[config.mk]
export PLATFORM = asap7
export DESIGN_NAME = alu_issue_flat
export DESIGN_NICKNAME = d
export VERILOG_FILES = /design/src/rtl/alu_issue_if.sv /design/src/rtl/alu_issue.sv /design/src/flat_wrapper.sv
export SDC_FILE = /design/constraint.sdc
export NUM_CORES = 1
export LEC_CHECK = 0
export ABC_AREA = 0
export BUFFER_PORTS_ARGS = -buffer_cell BUFx2_ASAP7_75t_R
export CORE_MARGIN = 1.5
export CORE_UTILIZATION = 45
export CORNER = TC
export DETAILED_ROUTE_END_ITERATION = 12
export GPL_TIMING_DRIVEN = 0
export PLACE_DENSITY = 0.74
export SLEW_MARGIN = 20
export SYNTH_ARGS = -nofsm -noshare
export SYNTH_HDL_FRONTEND = slang
export SYNTH_SLANG_ARGS = --single-unit
[constraint.sdc]
# times in ps, capacitances in fF
create_clock -name clk -period 252 [get_ports clk]
set_input_delay 25.2 -clock clk [delete_from_list [all_inputs] [get_ports clk]]
set_output_delay 25.2 -clock clk [all_outputs]
set_load 1 [all_outputs]
[src/rtl/alu_issue_if.sv]
// alu_issue_if: request, ALU, response and debug signals of the ALU sequencer
interface alu_issue_if #(parameter int WIDTH = 4, parameter int NREGS = 4);
  localparam int AW = $clog2(NREGS);
  logic             req_valid;
  logic             req_ready;
  logic [2:0]       req_op;
  logic [AW-1:0]    req_rd;
  logic [AW-1:0]    req_rs1;
  logic [AW-1:0]    req_rs2;
  logic             req_imm_en;
  logic [WIDTH-1:0] req_imm;
  logic [WIDTH-1:0] alu_a;
  logic [WIDTH-1:0] alu_b;
  logic [2:0]       alu_s;
  logic [WIDTH-1:0] alu_y;
  logic             rsp_valid;
  logic             rsp_ready;
  logic [WIDTH-1:0] rsp_data;
  logic [AW-1:0]    rsp_rd;
  logic [AW-1:0]    dbg_addr;
  logic [WIDTH-1:0] dbg_data;
  modport master (
    output req_valid, req_op, req_rd, req_rs1, req_rs2, req_imm_en, req_imm,
    output alu_y, rsp_ready, dbg_addr,
    input  req_ready, alu_a, alu_b, alu_s, rsp_valid, rsp_data, rsp_rd, dbg_data
  );
  modport slave (
    input  req_valid, req_op, req_rd, req_rs1, req_rs2, req_imm_en, req_imm,
    input  alu_y, rsp_ready, dbg_addr,
    output req_ready, alu_a, alu_b, alu_s, rsp_valid, rsp_data, rsp_rd, dbg_data
  );
endinterface

[src/rtl/alu_issue.sv]
// alu_issue: sequences register-file ALU instructions through an external combinational ALU
module alu_issue #(
  parameter int WIDTH = 4,
  parameter int NREGS = 4
) (
  input logic        clk,
  input logic        rst,
  alu_issue_if.slave bus
);
  localparam int AW = $clog2(NREGS);
  typedef enum logic [1:0] {IDLE, EXEC, RESP} state_t;
  state_t           state_q, state_d;
  logic [WIDTH-1:0] regs_q [NREGS];
  logic [WIDTH-1:0] regs_d [NREGS];
  logic [WIDTH-1:0] op_a_q, op_a_d, op_b_q, op_b_d, result_q, result_d;
  logic [2:0]       op_s_q, op_s_d;
  logic [AW-1:0]    rd_q, rd_d;
  logic             accept, exec;
  // r0 is never written, so reading regs_q[0] always yields zero
  always_comb begin
    accept   = state_q == IDLE && bus.req_valid;
    exec     = state_q == EXEC;
    state_d  = state_q == IDLE ? (bus.req_valid ? EXEC : IDLE) :
               exec ? RESP :
               (bus.rsp_ready || state_q != RESP) ? IDLE : RESP;
    op_a_d   = accept ? regs_q[bus.req_rs1] : op_a_q;
    op_b_d   = accept ? (bus.req_imm_en ? bus.req_imm : regs_q[bus.req_rs2]) : op_b_q;
    op_s_d   = accept ? bus.req_op : op_s_q;
    rd_d     = accept ? bus.req_rd : rd_q;
    result_d = exec ? bus.alu_y : result_q;
    regs_d   = regs_q;
    if (exec && rd_q != '0) regs_d[rd_q] = bus.alu_y;
  end
  always_ff @(posedge clk) begin
    if (rst) begin
      state_q  <= IDLE;
      regs_q   <= '{default: '0};
      op_a_q   <= '0;
      op_b_q   <= '0;
      op_s_q   <= '0;
      rd_q     <= '0;
      result_q <= '0;
    end else begin
      state_q  <= state_d;
      regs_q   <= regs_d;
      op_a_q   <= op_a_d;
      op_b_q   <= op_b_d;
      op_s_q   <= op_s_d;
      rd_q     <= rd_d;
      result_q <= result_d;
    end
  end
  assign bus.req_ready = state_q == IDLE;
  assign bus.alu_a     = op_a_q;
  assign bus.alu_b     = op_b_q;
  assign bus.alu_s     = op_s_q;
  assign bus.rsp_valid = state_q == RESP;
  assign bus.rsp_data  = result_q;
  assign bus.rsp_rd    = rd_q;
  assign bus.dbg_data  = regs_q[bus.dbg_addr];
endmodule

[src/flat_wrapper.sv]
// flat-port wrapper written by rule: the top's interface ports become plain ports
module alu_issue_flat 
#(
  parameter int WIDTH = 4,
  parameter int NREGS = 4
)
  (clk, rst, bus_req_valid, bus_req_op, bus_req_rd, bus_req_rs1, bus_req_rs2, bus_req_imm_en, bus_req_imm, bus_alu_y, bus_rsp_ready, bus_dbg_addr, bus_req_ready, bus_alu_a, bus_alu_b, bus_alu_s, bus_rsp_valid, bus_rsp_data, bus_rsp_rd, bus_dbg_data);
  alu_issue_if #(.WIDTH(WIDTH), .NREGS(NREGS)) bus_i ();
  input logic clk;
  input logic rst;
  input wire logic [$bits(bus_i.req_valid)-1:0] bus_req_valid;
  input wire logic [$bits(bus_i.req_op)-1:0] bus_req_op;
  input wire logic [$bits(bus_i.req_rd)-1:0] bus_req_rd;
  input wire logic [$bits(bus_i.req_rs1)-1:0] bus_req_rs1;
  input wire logic [$bits(bus_i.req_rs2)-1:0] bus_req_rs2;
  input wire logic [$bits(bus_i.req_imm_en)-1:0] bus_req_imm_en;
  input wire logic [$bits(bus_i.req_imm)-1:0] bus_req_imm;
  input wire logic [$bits(bus_i.alu_y)-1:0] bus_alu_y;
  input wire logic [$bits(bus_i.rsp_ready)-1:0] bus_rsp_ready;
  input wire logic [$bits(bus_i.dbg_addr)-1:0] bus_dbg_addr;
  output wire logic [$bits(bus_i.req_ready)-1:0] bus_req_ready;
  output wire logic [$bits(bus_i.alu_a)-1:0] bus_alu_a;
  output wire logic [$bits(bus_i.alu_b)-1:0] bus_alu_b;
  output wire logic [$bits(bus_i.alu_s)-1:0] bus_alu_s;
  output wire logic [$bits(bus_i.rsp_valid)-1:0] bus_rsp_valid;
  output wire logic [$bits(bus_i.rsp_data)-1:0] bus_rsp_data;
  output wire logic [$bits(bus_i.rsp_rd)-1:0] bus_rsp_rd;
  output wire logic [$bits(bus_i.dbg_data)-1:0] bus_dbg_data;
  assign bus_i.req_valid = bus_req_valid;
  assign bus_i.req_op = bus_req_op;
  assign bus_i.req_rd = bus_req_rd;
  assign bus_i.req_rs1 = bus_req_rs1;
  assign bus_i.req_rs2 = bus_req_rs2;
  assign bus_i.req_imm_en = bus_req_imm_en;
  assign bus_i.req_imm = bus_req_imm;
  assign bus_i.alu_y = bus_alu_y;
  assign bus_i.rsp_ready = bus_rsp_ready;
  assign bus_i.dbg_addr = bus_dbg_addr;
  assign bus_req_ready = bus_i.req_ready;
  assign bus_alu_a = bus_i.alu_a;
  assign bus_alu_b = bus_i.alu_b;
  assign bus_alu_s = bus_i.alu_s;
  assign bus_rsp_valid = bus_i.rsp_valid;
  assign bus_rsp_data = bus_i.rsp_data;
  assign bus_rsp_rd = bus_i.rsp_rd;
  assign bus_dbg_data = bus_i.dbg_data;
  alu_issue #(.WIDTH(WIDTH), .NREGS(NREGS)) u_core (.clk(clk), .rst(rst), .bus(bus_i));
endmodule
[asap7_excerpts/config.mk]
# Excerpt of asap7/config.mk
# The design's config.mk overrides what is set with ?=.
export DONT_USE_CELLS          = *x1p*_ASAP7* *xp*_ASAP7*
export DONT_USE_CELLS          += SDF* ICG*
export IO_PLACER_H             ?= M4
export IO_PLACER_V             ?= M5
export PLACE_DENSITY ?= 0.60
export MIN_ROUTING_LAYER       ?= M2
export MIN_CLK_ROUTING_LAYER   ?= M4
export MAX_ROUTING_LAYER       ?= M7
[asap7_excerpts/tech.lef]
# Excerpt of asap7/lef/asap7_tech_1x_201209.lef
LAYER M2
  TYPE ROUTING ;
  DIRECTION HORIZONTAL ;
  WIDTH 0.018 ;
  PITCH 0.045 0.036 ;
END M2
LAYER M3
  TYPE ROUTING ;
  DIRECTION VERTICAL ;
  PITCH 0.036 ;
  WIDTH 0.018 ;
END M3
LAYER M4
  TYPE ROUTING ;
  DIRECTION HORIZONTAL ;
  PITCH 0.048 ;
  WIDTH 0.024 ;
END M4
LAYER M5
  TYPE ROUTING ;
  DIRECTION VERTICAL ;
  PITCH 0.048 ;
  WIDTH 0.024 ;
END M5
LAYER M6
  TYPE ROUTING ;
  DIRECTION HORIZONTAL ;
  PITCH 0.064 ;
  WIDTH 0.032 ;
END M6
LAYER M7
  TYPE ROUTING ;
  DIRECTION VERTICAL ;
  PITCH 0.064 ;
  WIDTH 0.032 ;
  TYPE ROUTING ;
  DIRECTION VERTICAL ;
END M7
# Excerpt of asap7/lef/asap7sc7p5t_28_R_1x_220121a.lef
SITE asap7sc7p5t
  CLASS CORE ;
  SIZE 0.054 BY 0.270 ;
END asap7sc7p5t
[asap7_excerpts/setRC.tcl]
# Excerpt of asap7/setRC.tcl
# Resistance in kohm and capacitance in fF, per um of wire. Final timing uses extracted values instead.
set_layer_rc -layer M2 -resistance 4.62311E-02 -capacitance 1.84542E-01
set_layer_rc -layer M3 -resistance 3.63251E-02 -capacitance 1.53955E-01
set_layer_rc -layer M4 -resistance 2.03083E-02 -capacitance 1.89434E-01
set_layer_rc -layer M5 -resistance 1.93005E-02 -capacitance 1.71593E-01
set_layer_rc -layer M6 -resistance 1.18619E-02 -capacitance 1.76146E-01
set_layer_rc -layer M7 -resistance 1.25311E-02 -capacitance 1.47030E-01
set_wire_rc -signal -resistance 3.23151E-02 -capacitance 1.73323E-01
set_wire_rc -clock -resistance 5.13971E-02 -capacitance 1.44549E-01
[asap7_excerpts/cells.lib]
/* Excerpt of the cell library that the flow read, with its values unchanged. It holds, for a
   selection of cell families, the type with the most instances after synthesis of run 1. It also
   covers part of the worst setup path after layout of run 1. Some of that path's arcs have their
   delay table, with only the index points near the path's slews and loads. Where several tables fit
   an arc's edges, the slowest sets its delay; tables that set no delay on this path are left out.
   The other tables are samples, cut to their first index points. Units and nominal conditions, the
   same in each file, are given once. Everything else is left out. */
/* asap7/lib/NLDM/asap7sc7p5t_AO_RVT_TT_nldm_211120.lib.gz */
library (asap7sc7p5t_AO_RVT_TT_nldm_211120) {
  delay_model : table_lookup;
  capacitive_load_unit (1,ff);
  leakage_power_unit : "1pW";
  time_unit : "1ps";
  voltage_unit : "1V";
  input_threshold_pct_fall : 50;
  input_threshold_pct_rise : 50;
  nom_temperature : 25;
  nom_voltage : 0.7;
  output_threshold_pct_fall : 50;
  output_threshold_pct_rise : 50;
  slew_lower_threshold_pct_fall : 10;
  slew_lower_threshold_pct_rise : 10;
  slew_upper_threshold_pct_fall : 90;
  slew_upper_threshold_pct_rise : 90;
  operating_conditions (PVT_0P7V_25C) {
    process : 1;
    temperature : 25;
    voltage : 0.7;
  }
  lu_table_template (delay_template_7x7_x1) {
    variable_1 : input_net_transition;
    variable_2 : total_output_net_capacitance;
  }
  cell (AO21x1_ASAP7_75t_R) {
    area : 0.08748;
    leakage_power () {
      value : 121.333;
    }
    pin (Y) {
      direction : output;
      function : "(A1 * A2) + (B)";
      timing () {
        related_pin : "B";
        timing_sense : positive_unate;
        timing_type : combinational;
        when : "(!A1 * A2)";
        cell_fall (delay_template_7x7_x1) {
          index_1 ("10, 20, 40");
          index_2 ("0.72, 1.44, 2.88");
          values ( \
            "22.0584, 25.1099, 30.3734", \
            "24.6174, 27.6486, 32.9208", \
            "28.9417, 32.0751, 37.433" \
          );
        }
      }
    }
    pin (A1) {
      direction : input;
      capacitance : 0.556025;
      rise_capacitance : 0.556025;
      fall_capacitance : 0.547479;
    }
    pin (A2) {
      direction : input;
      capacitance : 0.57002;
      rise_capacitance : 0.57002;
      fall_capacitance : 0.56961;
    }
    pin (B) {
      direction : input;
      capacitance : 0.570737;
      rise_capacitance : 0.56451;
      fall_capacitance : 0.570737;
    }
  }
}
/* asap7/lib/NLDM/asap7sc7p5t_INVBUF_RVT_TT_nldm_220122.lib.gz */
library (asap7sc7p5t_INVBUF_RVT_TT_nldm_211120) {
  lu_table_template (delay_template_7x7_x1) {
    variable_1 : input_net_transition;
    variable_2 : total_output_net_capacitance;
  }
  cell (BUFx2_ASAP7_75t_R) {
    area : 0.0729;
    pin (Y) {
      direction : output;
      function : "A";
      timing () {
        related_pin : "A";
        timing_sense : positive_unate;
        timing_type : combinational;
        cell_fall (delay_template_7x7_x1) {
          index_1 ("10, 20, 40");
          index_2 ("1.44, 2.88, 5.76");
          values ( \
            "20.1543, 23.2247, 28.4881", \
            "23.8343, 26.8191, 32.0155", \
            "30.2713, 33.4216, 38.7057" \
          );
        }
      }
    }
    pin (A) {
      direction : input;
      capacitance : 0.534279;
      rise_capacitance : 0.534279;
      fall_capacitance : 0.53423;
    }
  }
  cell (INVx1_ASAP7_75t_R) {
    area : 0.04374;
    leakage_power () {
      value : 51.1588;
    }
    pin (Y) {
      direction : output;
      function : "!A";
    }
    pin (A) {
      direction : input;
      capacitance : 0.619928;
      rise_capacitance : 0.619928;
      fall_capacitance : 0.619647;
    }
  }
}
/* asap7/lib/NLDM/asap7sc7p5t_OA_RVT_TT_nldm_211120.lib.gz */
library (asap7sc7p5t_OA_RVT_TT_nldm_211120) {
  lu_table_template (delay_template_7x7_x1) {
    variable_1 : input_net_transition;
    variable_2 : total_output_net_capacitance;
  }
  power_lut_template (power_template_7x7_x1) {
    variable_1 : input_transition_time;
    variable_2 : total_output_net_capacitance;
  }
  cell (OA211x2_ASAP7_75t_R) {
    area : 0.11664;
    leakage_power () {
      value : 158.446;
    }
    pin (Y) {
      direction : output;
      function : "(A1 * B * C) + (A2 * B * C)";
      timing () {
        related_pin : "B";
        timing_sense : positive_unate;
        timing_type : combinational;
        when : "(A1 * A2 * C)";
        cell_fall (delay_template_7x7_x1) {
          index_1 ("10, 20, 40");
          index_2 ("1.44, 2.88");
          values ( \
            "36.8354, 40.8781", \
            "40.1358, 44.159", \
            "47.7278, 51.6978" \
          );
        }
      }
      internal_power () {
        related_pin : "C";
        when : "(!A1 * A2 * B)";
        rise_power (power_template_7x7_x1) {
          index_1 ("5, 10");
          index_2 ("1.44, 2.88, 5.76");
          values ( \
            "0.182451, 0.188444, 0.196101", \
            "0.18054, 0.186668, 0.194851" \
          );
        }
      }
    }
    pin (A1) {
      direction : input;
      capacitance : 0.488092;
      rise_capacitance : 0.483123;
      fall_capacitance : 0.488092;
    }
    pin (A2) {
      direction : input;
      capacitance : 0.516908;
      rise_capacitance : 0.516651;
      fall_capacitance : 0.516908;
    }
    pin (B) {
      direction : input;
      capacitance : 0.393812;
      rise_capacitance : 0.393812;
      fall_capacitance : 0.387549;
    }
    pin (C) {
      direction : input;
      capacitance : 0.404454;
      rise_capacitance : 0.404454;
      fall_capacitance : 0.395856;
    }
  }
}
/* asap7/lib/NLDM/asap7sc7p5t_SEQ_RVT_TT_nldm_220123.lib */
library (asap7sc7p5t_SEQ_RVT_TT_nldm_220123) {
  lu_table_template (delay_template_7x7) {
    variable_1 : input_net_transition;
    variable_2 : total_output_net_capacitance;
  }
  power_lut_template (passive_power_template_7x1) {
    variable_1 : input_transition_time;
  }
  cell (DFFHQNx1_ASAP7_75t_R) {
    area : 0.2916;
    leakage_power () {
      value : 229.737;
    }
    pin (QN) {
      direction : output;
      function : "IQN";
      timing () {
        related_pin : "CLK";
        timing_sense : non_unate;
        timing_type : rising_edge;
        cell_rise (delay_template_7x7) {
          index_1 ("20, 40, 80");
          index_2 ("2.88, 5.76");
          values ( \
            "64.6866, 77.9935", \
            "70.0953, 83.3979", \
            "77.5282, 90.8352" \
          );
        }
      }
    }
    pin (CLK) {
      direction : input;
      capacitance : 0.474736;
      rise_capacitance : 0.474467;
      fall_capacitance : 0.474736;
      internal_power () {
        when : "(!D * !QN)";
        fall_power (passive_power_template_7x1) {
          index_1 ("5, 10, 20");
          values ( \
            "0.573837, 0.570405, 0.564506" \
          );
        }
      }
    }
    pin (D) {
      direction : input;
      capacitance : 0.558822;
      rise_capacitance : 0.558822;
      fall_capacitance : 0.555706;
    }
    ff (IQN,IQNN) {
      clocked_on : "CLK";
      next_state : "!D";
    }
  }
}
/* asap7/lib/NLDM/asap7sc7p5t_SIMPLE_RVT_TT_nldm_211120.lib.gz */
library (asap7sc7p5t_SIMPLE_RVT_TT_nldm_211120) {
  lu_table_template (delay_template_7x7_x1) {
    variable_1 : input_net_transition;
    variable_2 : total_output_net_capacitance;
  }
  cell (NAND2x1_ASAP7_75t_R) {
    area : 0.08748;
    leakage_power () {
      value : 91.2355;
    }
    pin (Y) {
      direction : output;
      function : "(!A) + (!B)";
      timing () {
        related_pin : "A";
        timing_sense : negative_unate;
        timing_type : combinational;
        cell_fall (delay_template_7x7_x1) {
          index_1 ("40, 80");
          index_2 ("0.72, 1.44");
          values ( \
            "13.2224, 16.3091", \
            "16.2852, 20.5129" \
          );
        }
      }
    }
    pin (A) {
      direction : input;
      capacitance : 0.990183;
      rise_capacitance : 0.990183;
      fall_capacitance : 0.953971;
    }
    pin (B) {
      direction : input;
      capacitance : 0.990331;
      rise_capacitance : 0.988843;
      fall_capacitance : 0.990331;
    }
  }
}
==> Word level (Yosys, flattened, before mapping) <==
Cells that the tools add are included.
{ "op_classes": {"add_sub_neg": 0, "multipliers": 0, "div": 0, "n_lt_le_gt_ge": 5, "eq_ne": 3, "shift": 0, "muxes": 17, "bitwise_logic": 4, "reduce_logical": 6} }
{ "op_table": {"columns": ["operator", "n"], "rows": [
  ["4-bit 2-to-1 mux", 8],
  ["4-bit binary-select mux with 2-bit select", 3],
  ["16-bit bitwise mux", 1],
  ["3-bit greater-or-equal comparator, second input constant", 4],
  ["2-bit NOT with 3-bit output", 4],
  ["4-bit demux with 2-bit select", 1],
  ["2-bit 2-to-1 mux", 3],
  ["1-bit logical AND", 3],
  ["3-bit by 1-bit less-than comparator with 1-bit output, second input constant", 1],
  ["2-bit by 1-bit equality test with 1-bit output, second input constant", 1],
  ["2-bit equality test, second input constant", 1],
  ["2-bit logical NOT", 1],
  ["2-bit != test, second input constant", 1],
  ["2-bit nonzero test", 1],
  ["1-bit logical OR", 1],
  ["1-bit 2-to-1 mux", 1]
]} }
{ "word_totals": {"ff_bits": 35, "latchBits": 0, "ram_bits": 0, "rom_bits": 0, "input_bits": 24, "output_inout_bits": 23, "wordCells": 45, "memories": 0} }

==> Logic depth before layout (Yosys ltp) <==
Gate-level depths: netlist of run 1.
{ "logic_depth": {"ltp_word": 6, "ltp_mapped": 6, "mapped_depth_nobuf": 4} }

==> Worst setup path after synthesis of run 1 <==
OpenSTA, ideal clock, no wires.
{ "synth_path": {"path_kind": "register to register", "from": "reg u_core.state_q[1]", "to": "reg u_core.regs_q[0] (netlist bit)", "setup_time_ps": 20.1, "t_arrival_ps": 181.3, "required_time_ps": 231.9, "setup_slack_ps": 50.6, "path_stages_with_launch": 7, "n_path_buf": 2, "synth_period_minus_slack_ps": 201.4, "cell_sequence": "DFFHQNx1 BUFx6f INVx2 OR4x1 BUFx6f NAND2x1 OA211x2"} }
{ "synth_between": {"elab_chain_len": 2} }
{ "synth_rtl": {"columns": ["item", "line_no", "source"], "rows": [
  ["from (decl)", "alu_issue.sv:12", "state_t state_q, state_d;"],
  ["from (signal assigned)", "alu_issue.sv:44", "state_q <= state_d;"],
  ["2-bit by 1-bit equality test with 1-bit output", "alu_issue.sv:22", "exec = state_q == EXEC;"],
  ["1-bit logical AND", "alu_issue.sv:32", "if (exec && rd_q != '0) regs_d[rd_q] = bus.alu_y;"],
  ["to (signal assigned)", "alu_issue.sv:45", "regs_q <= regs_d;"],
  ["to (decl)", "alu_issue.sv:13", "logic [WIDTH-1:0] regs_q [NREGS];"]
]} }
Every way passes these cells.
A chain may end at the register's enable or synchronous reset.

==> Worst setup path after layout of run 1 <==
{ "layout_path": {"from": "reg u_core.regs_q[2] (netlist bit)", "to": "out bus_dbg_data[2]"} }
{ "layout_between": {"elab_chain_len": 3} }
{ "layout_rtl": {"columns": ["item", "line_no", "source"], "rows": [
  ["4-bit binary-select mux with 2-bit select", "alu_issue.sv:60", "assign bus.dbg_data = regs_q[bus.dbg_addr];"],
  ["4-bit 2-to-1 mux (not written as such) (2 in series)", "alu_issue.sv:60", null],
  ["to (decl)", "flat_wrapper.sv:28", "output wire logic [$bits(bus_i.dbg_data)-1:0] bus_dbg_data;"]
]} }
Every way passes these cells. The select of a mux whose other input is x is not followed.

==> The excerpt's cells in the synthesized netlist of run 1 <==
{ "synth_cells_by_type": {"columns": ["cell", "n", "total_area_um2"], "rows": [
  ["OA211x2", 37, 4.316],
  ["INVx1", 34, 1.487],
  ["DFFHQNx1", 31, 9.040],
  ["NAND2x1", 25, 2.187],
  ["AO21x1", 21, 1.837],
  ["BUFx2", 6, 0.437],
  ["types not in the excerpt (12)", 37, 4.214],
  ["all cells", 191, 23.518]
]} }

==> Worst setup path after layout of run 1, arc by arc <==
Loads are pin plus wire capacitance. Wire resistance can move a delay away from a plain table lookup.
{ "layout_launch": {"path_kind": "register to output", "launch_clock_arrival_ps": 49.1} }
{ "layout_path_arcs": {"columns": ["cell", "pins", "edge_in_out", "input_wire_delay_ps", "input_transition_ps", "fanout", "load_fF", "cell_delay_ps", "out_arrival_ps"], "rows": [
  ["DFFHQNx1", "CLK to QN", "rise to rise", 0.0, 27.3, 4, 4.82, 75.4, 124.5],
  ["NAND2x1", "A to Y", "rise to fall", 0.5, 55.3, 1, 0.53, 13.5, 138.4],
  ["OA211x2", "B to Y", "fall to fall", 0.0, 12.7, 1, 0.63, 35.5, 173.9],
  ["AO21x1", "B to Y", "fall to fall", 0.0, 12.7, 1, 0.75, 22.9, 196.8],
  ["BUFx2", "A to Y", "fall to fall", 0.1, 10.2, 1, 1.15, 19.6, 216.5]
]} }
{ "layout_capture": {"t_arrival_ps": 216.6, "required_time_ps": 226.8, "setup_slack_ps": 10.2} }

==> results_dict.tcl, run 1 <==
set metrics [dict create \
    ctsResizeCount 0 \
    slew_headroom_pct 82.73 \
    nFillCells 290 \
    htreeDepth 2 \
    cts_buffer_depth 2 \
    fmax_ghz 4.136 \
    num_antenna_cells 0 \
    fp.coreArea_um2 50.42 \
    setup_tns_ps 0 \
    portBuffers 42 \
    internal-power_uw 238.5 \
    layout_min_cycle_time_ps 241.8 \
    rsz0062_at_grt "no" \
    comb_power_share_pct 21.8 \
    track_usage_pct 5.926 \
    wire_per_inst_um 1.672 \
    start_util_pct 46.65 \
    startpoint_type "flip-flop" \
    worst_pin_slew_ps 55.25 \
    hold_path.class "in -> reg" \
    drtPass1Iterations 4 \
    p_leak_nw 26.36 \
    fin_total_pwr_uw 322.8 \
    clk_latency_ps 50 \
    numCtsBuffers 5 \
    wl_um 500 \
    drtIter0Drc 66 \
    status "finished clean" \
    final.period_utilization_pct 95.95 \
    drive_gt1_share_pct 46.15 \
    clkTransAtPathRegs_ps 29 \
    final_common_cell "BUFx2" \
    end_kind "output pin" \
    most-common-layout-cells "BUFx2, OA211x2, INVx1" \
    synthCells 191 \
    critPathKind "reg -> out" \
    synth_fp_nets 215 \
    ir_drop_mv 2.224 \
    cap_viol_max_count 0 \
    yosysSeqAreaShare_pct 38.44 \
    fin_nets 270 \
    switching_power_uw 84.32 \
    ys.warnings.count 1 \
    p_clk_share_pct 28.6 \
    post-route-util_pct 58.01 \
    synth.cell_area_um2 23.52 \
    area_growth_pct 24.36 \
    grt_start_max_net_pins 11 \
    slew_violations 0 \
    critPathRequiredTime_ps 227 \
    swShare_pct 26.12 \
    dp_cells 285 \
    via_count 1827 \
    dieArea_um2 104.6 \
    finalClockSkew_ps 4.164 \
    drc_errors 0 \
    place.gp.congestion 0.5229 \
    ys_ff_latch 31 \
    avgSynthCellArea_um2 0.1231 \
    grt_pass1_vias 1692 \
    viasPerCell 6.110 \
    p_seq_share_pct 49.6 \
    hold_buffers 2 \
    fin_cells 299 \
    setup_viol 0 \
    clock-sinks 31 \
    rows 26 \
    io-pin-count 47 \
    grt_pass1_wl_um 771 \
    synth_cell_type_count 18 \
    cts_tree "built" \
    die_w_um 10.23 \
    grt_overflow_total 0 \
    die_h_um 10.23 \
    dp_hpwl_um 383.5 \
    crit_fanout 4 \
    antenna_left 0 \
    final_hold_viol_count 0 \
    cts_setup_buffers 0 \
    critical_path_arrival_ps 217 \
    power.density_nw_per_um2 11040 \
    root_buffer "BUFx2" \
]
==> metal layers <==
layer / vias up / GRT usage (%) / routed length, um
M7: - / 0 / 0
M6: 0 / 0 / 0
M5: 0 / 2.888 / 29
M4: 29 / 2.508 / 47
M3: 92 / 10.94 / 224
M2: 942 / 12.74 / 198
M1: 764 / - / -
==> flip-flops by register name, indices dropped and copies added, names as in the netlist <==
register	cells
u_core.state_q	2
u_core.bus.rsp_data	4
u_core.bus.rsp_rd	2
u_core.bus.alu_b	4
u_core.bus.alu_a	4
u_core.regs_q	12
u_core.bus.alu_s	3
==> area by class of cell <==
cell class | instances | area [um^2] | area share [%]
clock buffer | 8 | 0.7144 | 2.443
multi-input combinational | 110 | 11.36 | 38.83
tap | 52 | 1.516 | 5.184
inverter | 35 | 1.545 | 5.284
buffer | 15 | 1.575 | 5.384
sequential | 31 | 9.040 | 30.91
timing repair buffer | 48 | 3.499 | 11.96
==> power by group through the flow <==
stage / combinational, mW / sequential (mW) / clock, mW
after floorplan: 0.0490 / 0.166 / 0
after global placement: 0.0692 / 0.166 / 0
after detailed placement: 0.0693 / 0.166 / 0
after CTS: 0.0700 / 0.160 / 0.0936
after global routing: 0.0746 / 0.161 / 0.0974
final: 0.0705 / 0.160 / 0.0922
==> critical path: stages, from the launching register on <==
cell      delay, ps
DFFHQNx1         75
NAND2x1          13
OA211x2          35
AO21x1           23
BUFx2            20
==> stage by stage <==
stage	instance area (um^2)	setup slack (ps)	hold WS, ps
2_1_floorplan	23.52	50.59	37.99
3_3_place_gp	28.10	44.44	52.26
3_5_place_dp	28.10	43.13	52.97
4_1_cts	28.96	8.272	1.588
5_1_grt	29.25	2.705	0.1063
6_report	29.25	10.22	2.827
==> cells in the mapped netlist, drive strengths merged <==
master	number	area (um^2)
AND2	4	0.4082
AND3	5	0.4374
AO21	21	1.837
AO32	4	0.4666
AOI21	1	0.1166
AOI211	4	0.6998
BUF	15	1.575
DFFHQN	31	9.040
INV	35	1.545
NAND2	26	2.333
OA211	37	4.316
OR3	5	0.4374
OR4	3	0.3062
==> cells by family after synthesis <==
logic type	synth area share, %
simple gates	16.68
compound gates	31.62
buf+inv	13.27
flops	38.44
==> final timing paths <==
kind                  startpoint                   to  slack, ps  cells after the start
max             u_core.regs_q[2]      bus_dbg_data[2]         10                      4
min                bus_req_op[2]  u_core.bus.alu_s[2]          3                      2
max reg2reg    u_core.state_q[1]     u_core.regs_q[4]         41                      6
min reg2reg  u_core.bus.alu_b[2]  u_core.bus.alu_b[2]         66                      2
(Power assumes the default switching activity.)
==> run 2: changes to the inputs <==
- BUFFER_PORTS_ARGS: -buffer_cell BUFx2_ASAP7_75t_R -> unset
- DONT_BUFFER_PORTS: unset -> 1
- PLACE_DENSITY: 0.74 -> 0.66
==> run 2 against run 1 <==
  * Register-to-register slack about the same
  * Fmax increased by 7.6%
  * First-iteration DRC count grew 1.5%
  * Critical path type unchanged
  * Cell count is 11% lower
==> results_dict.tcl, run 2 (synthesis results as in run 1) <==
set metrics [dict create \
    layout_min_cycle_time_ps 224.7 \
    most-common-layout-cells "OA211x2, INVx1, DFFHQNx1" \
    grt_overflow_total 0 \
    drive_gt1_share_pct 38.14 \
    viasPerCell 6.610 \
    top_register "u_core.regs_q" \
    final_common_cell "OA211x2" \
    setup_viol 0 \
    rows 26 \
    dieArea_um2 104.6 \
    clkTransAtPathRegs_ps 28 \
    ir_drop_mv 2.416 \
    cts_buffer_depth 2 \
    setup_tns_ps 0 \
    grt_pass1_wl_um 772 \
    hold_buffers 14 \
    portBuffers 0 \
    dp_hpwl_um 404.9 \
    startpoint_type "flip-flop" \
    fp.coreArea_um2 50.42 \
    grt_pass1_vias 1664 \
    multi_input_area_um2 11.36 \
    place.gp.congestion 0.5314 \
    track_usage_pct 6.064 \
    area_growth_pct 13.89 \
    status "finished clean" \
    clock-sinks 31 \
    rr_startpoint "u_core.state_q[1]" \
    slew_violations 0 \
    min_path_cells 3 \
    p_leak_nw 23.27 \
    drc_errors 0 \
    clk_latency_ps 49 \
    htreeDepth 2 \
    critPathKind "reg -> out" \
    num_antenna_cells 0 \
    fmax_ghz 4.450 \
    slowest_stage "DFFHQNx1" \
    finalClockSkew_ps 5.148 \
    max_stage_delay_ps 76 \
    antenna_left 0 \
    post-route-util_pct 53.12 \
    ctsResizeCount 0 \
    stdcell_area_um2 26.78 \
    slew_headroom_pct 82.50 \
    start_util_pct 46.65 \
    cts_tree "built" \
    hold-path-endpoint "u_core.bus.alu_b[0]" \
    cap_viol_max_count 0 \
    r2r_cells 6 \
    die_w_um 10.23 \
    grt_start_max_net_pins 11 \
    largest_reg_flops 12 \
    grt_use_m4_pct 2.667 \
    wl_um 509 \
    grt.m2_usage_pct 11.91 \
    final.period_utilization_pct 89.18 \
    hold_path.class "in -> reg" \
    worst_pin_slew_ps 55.99 \
    power.density_nw_per_um2 10900 \
    path_cells "NAND2x1, OA211x2, AO21x1" \
    critical_path_arrival_ps 200 \
    holdCritStartpoint "bus_req_imm[0]" \
    rsz0062_at_grt "no" \
    r2r_slack_ps 41 \
    root_buffer "BUFx2" \
    drtIter0Drc 67 \
    post_dp_cell_area_um2 25.03 \
    end_kind "output pin" \
    reg2reg_to "u_core.regs_q[3]" \
    final_hold_viol_count 0 \
    wire_per_inst_um 1.906 \
    grt_use_m3_pct 11.58 \
    die_h_um 10.23 \
    fin_nets 239 \
    crit_buf_inv 0 \
    cts_setup_buffers 0 \
    numCtsBuffers 5 \
    top_usage_layer "M2" \
    critPathRequiredTime_ps 227 \
    fin_total_pwr_uw 291.8 \
    drtPass1Iterations 3 \
    nFillCells 280 \
    regArea_um2 9.040 \
    crit_fanout 4 \
    cp_top_family "flip-flops" \
    via_count 1765 \
    io-pin-count 47 \
]
==> run 2: cell types whose count changed in the layout (fill, tap and decap cells not counted), sizes merged <==
cell / delta
BUF: -33
INV: +1
==> run 2: power by group <==
group          internal, mW  leakage (nW)  total (mW)  switching [mW]
registers             0.156          6.91       0.160         0.00394
clock network        0.0257         0.486      0.0716          0.0459
logic                0.0301          15.9      0.0601          0.0300
total                 0.212          23.3       0.292          0.0798
==> run 2: per-stage QoR <==
step	worst slack (ps)	hold WS, ps	cells
after global routing	19.98	0.01161	267
after global placement	44.73	38.30	243
after detailed placement	43.26	39.08	243
after CTS	25.86	0.1995	264
final	27.26	3.288	267
after floorplan	50.59	37.99	191
==> run 2: metal layers <==
layer | vias up | routed length [um]
M6 | 0 | 0
M5 | 0 | 42
M1 | 701 | -
M7 | - | 0
M2 | 915 | 181
M3 | 114 | 232
M4 | 35 | 54
==> run 2: worst max-delay path by stage <==
stage	start	endpoint	depth (start not counted)
finish	u_core.regs_q[0]	bus_dbg_data[0]	3
global route	u_core.regs_q[1]	bus_dbg_data[1]	3
CTS	u_core.regs_q[1]	bus_dbg_data[1]	3
detailed placement	u_core.state_q[1]	u_core.regs_q[1]	6
global placement	u_core.state_q[1]	u_core.regs_q[2]	6
floorplan	u_core.state_q[1]	u_core.regs_q[0]	6
==> run 2: area by class of cell <==
| cell class | count | share of cell area [%] |
|---|---|---|
| buffer | 15 | 5.879 |
| clock buffer | 6 | 1.633 |
| clock inverter | 1 | 0.2722 |
| inverter | 35 | 5.770 |
| multi-input combinational | 110 | 42.41 |
| sequential | 31 | 33.75 |
| tap | 52 | 5.661 |
| timing repair buffer | 17 | 4.627 |
==> run 2: tightest hold or removal path, delay by kind of cell <==
family | cells | cell delay (ps)
AO/OA/AOI/OAI | 2 | 35
buffers and inverters | 1 | 6
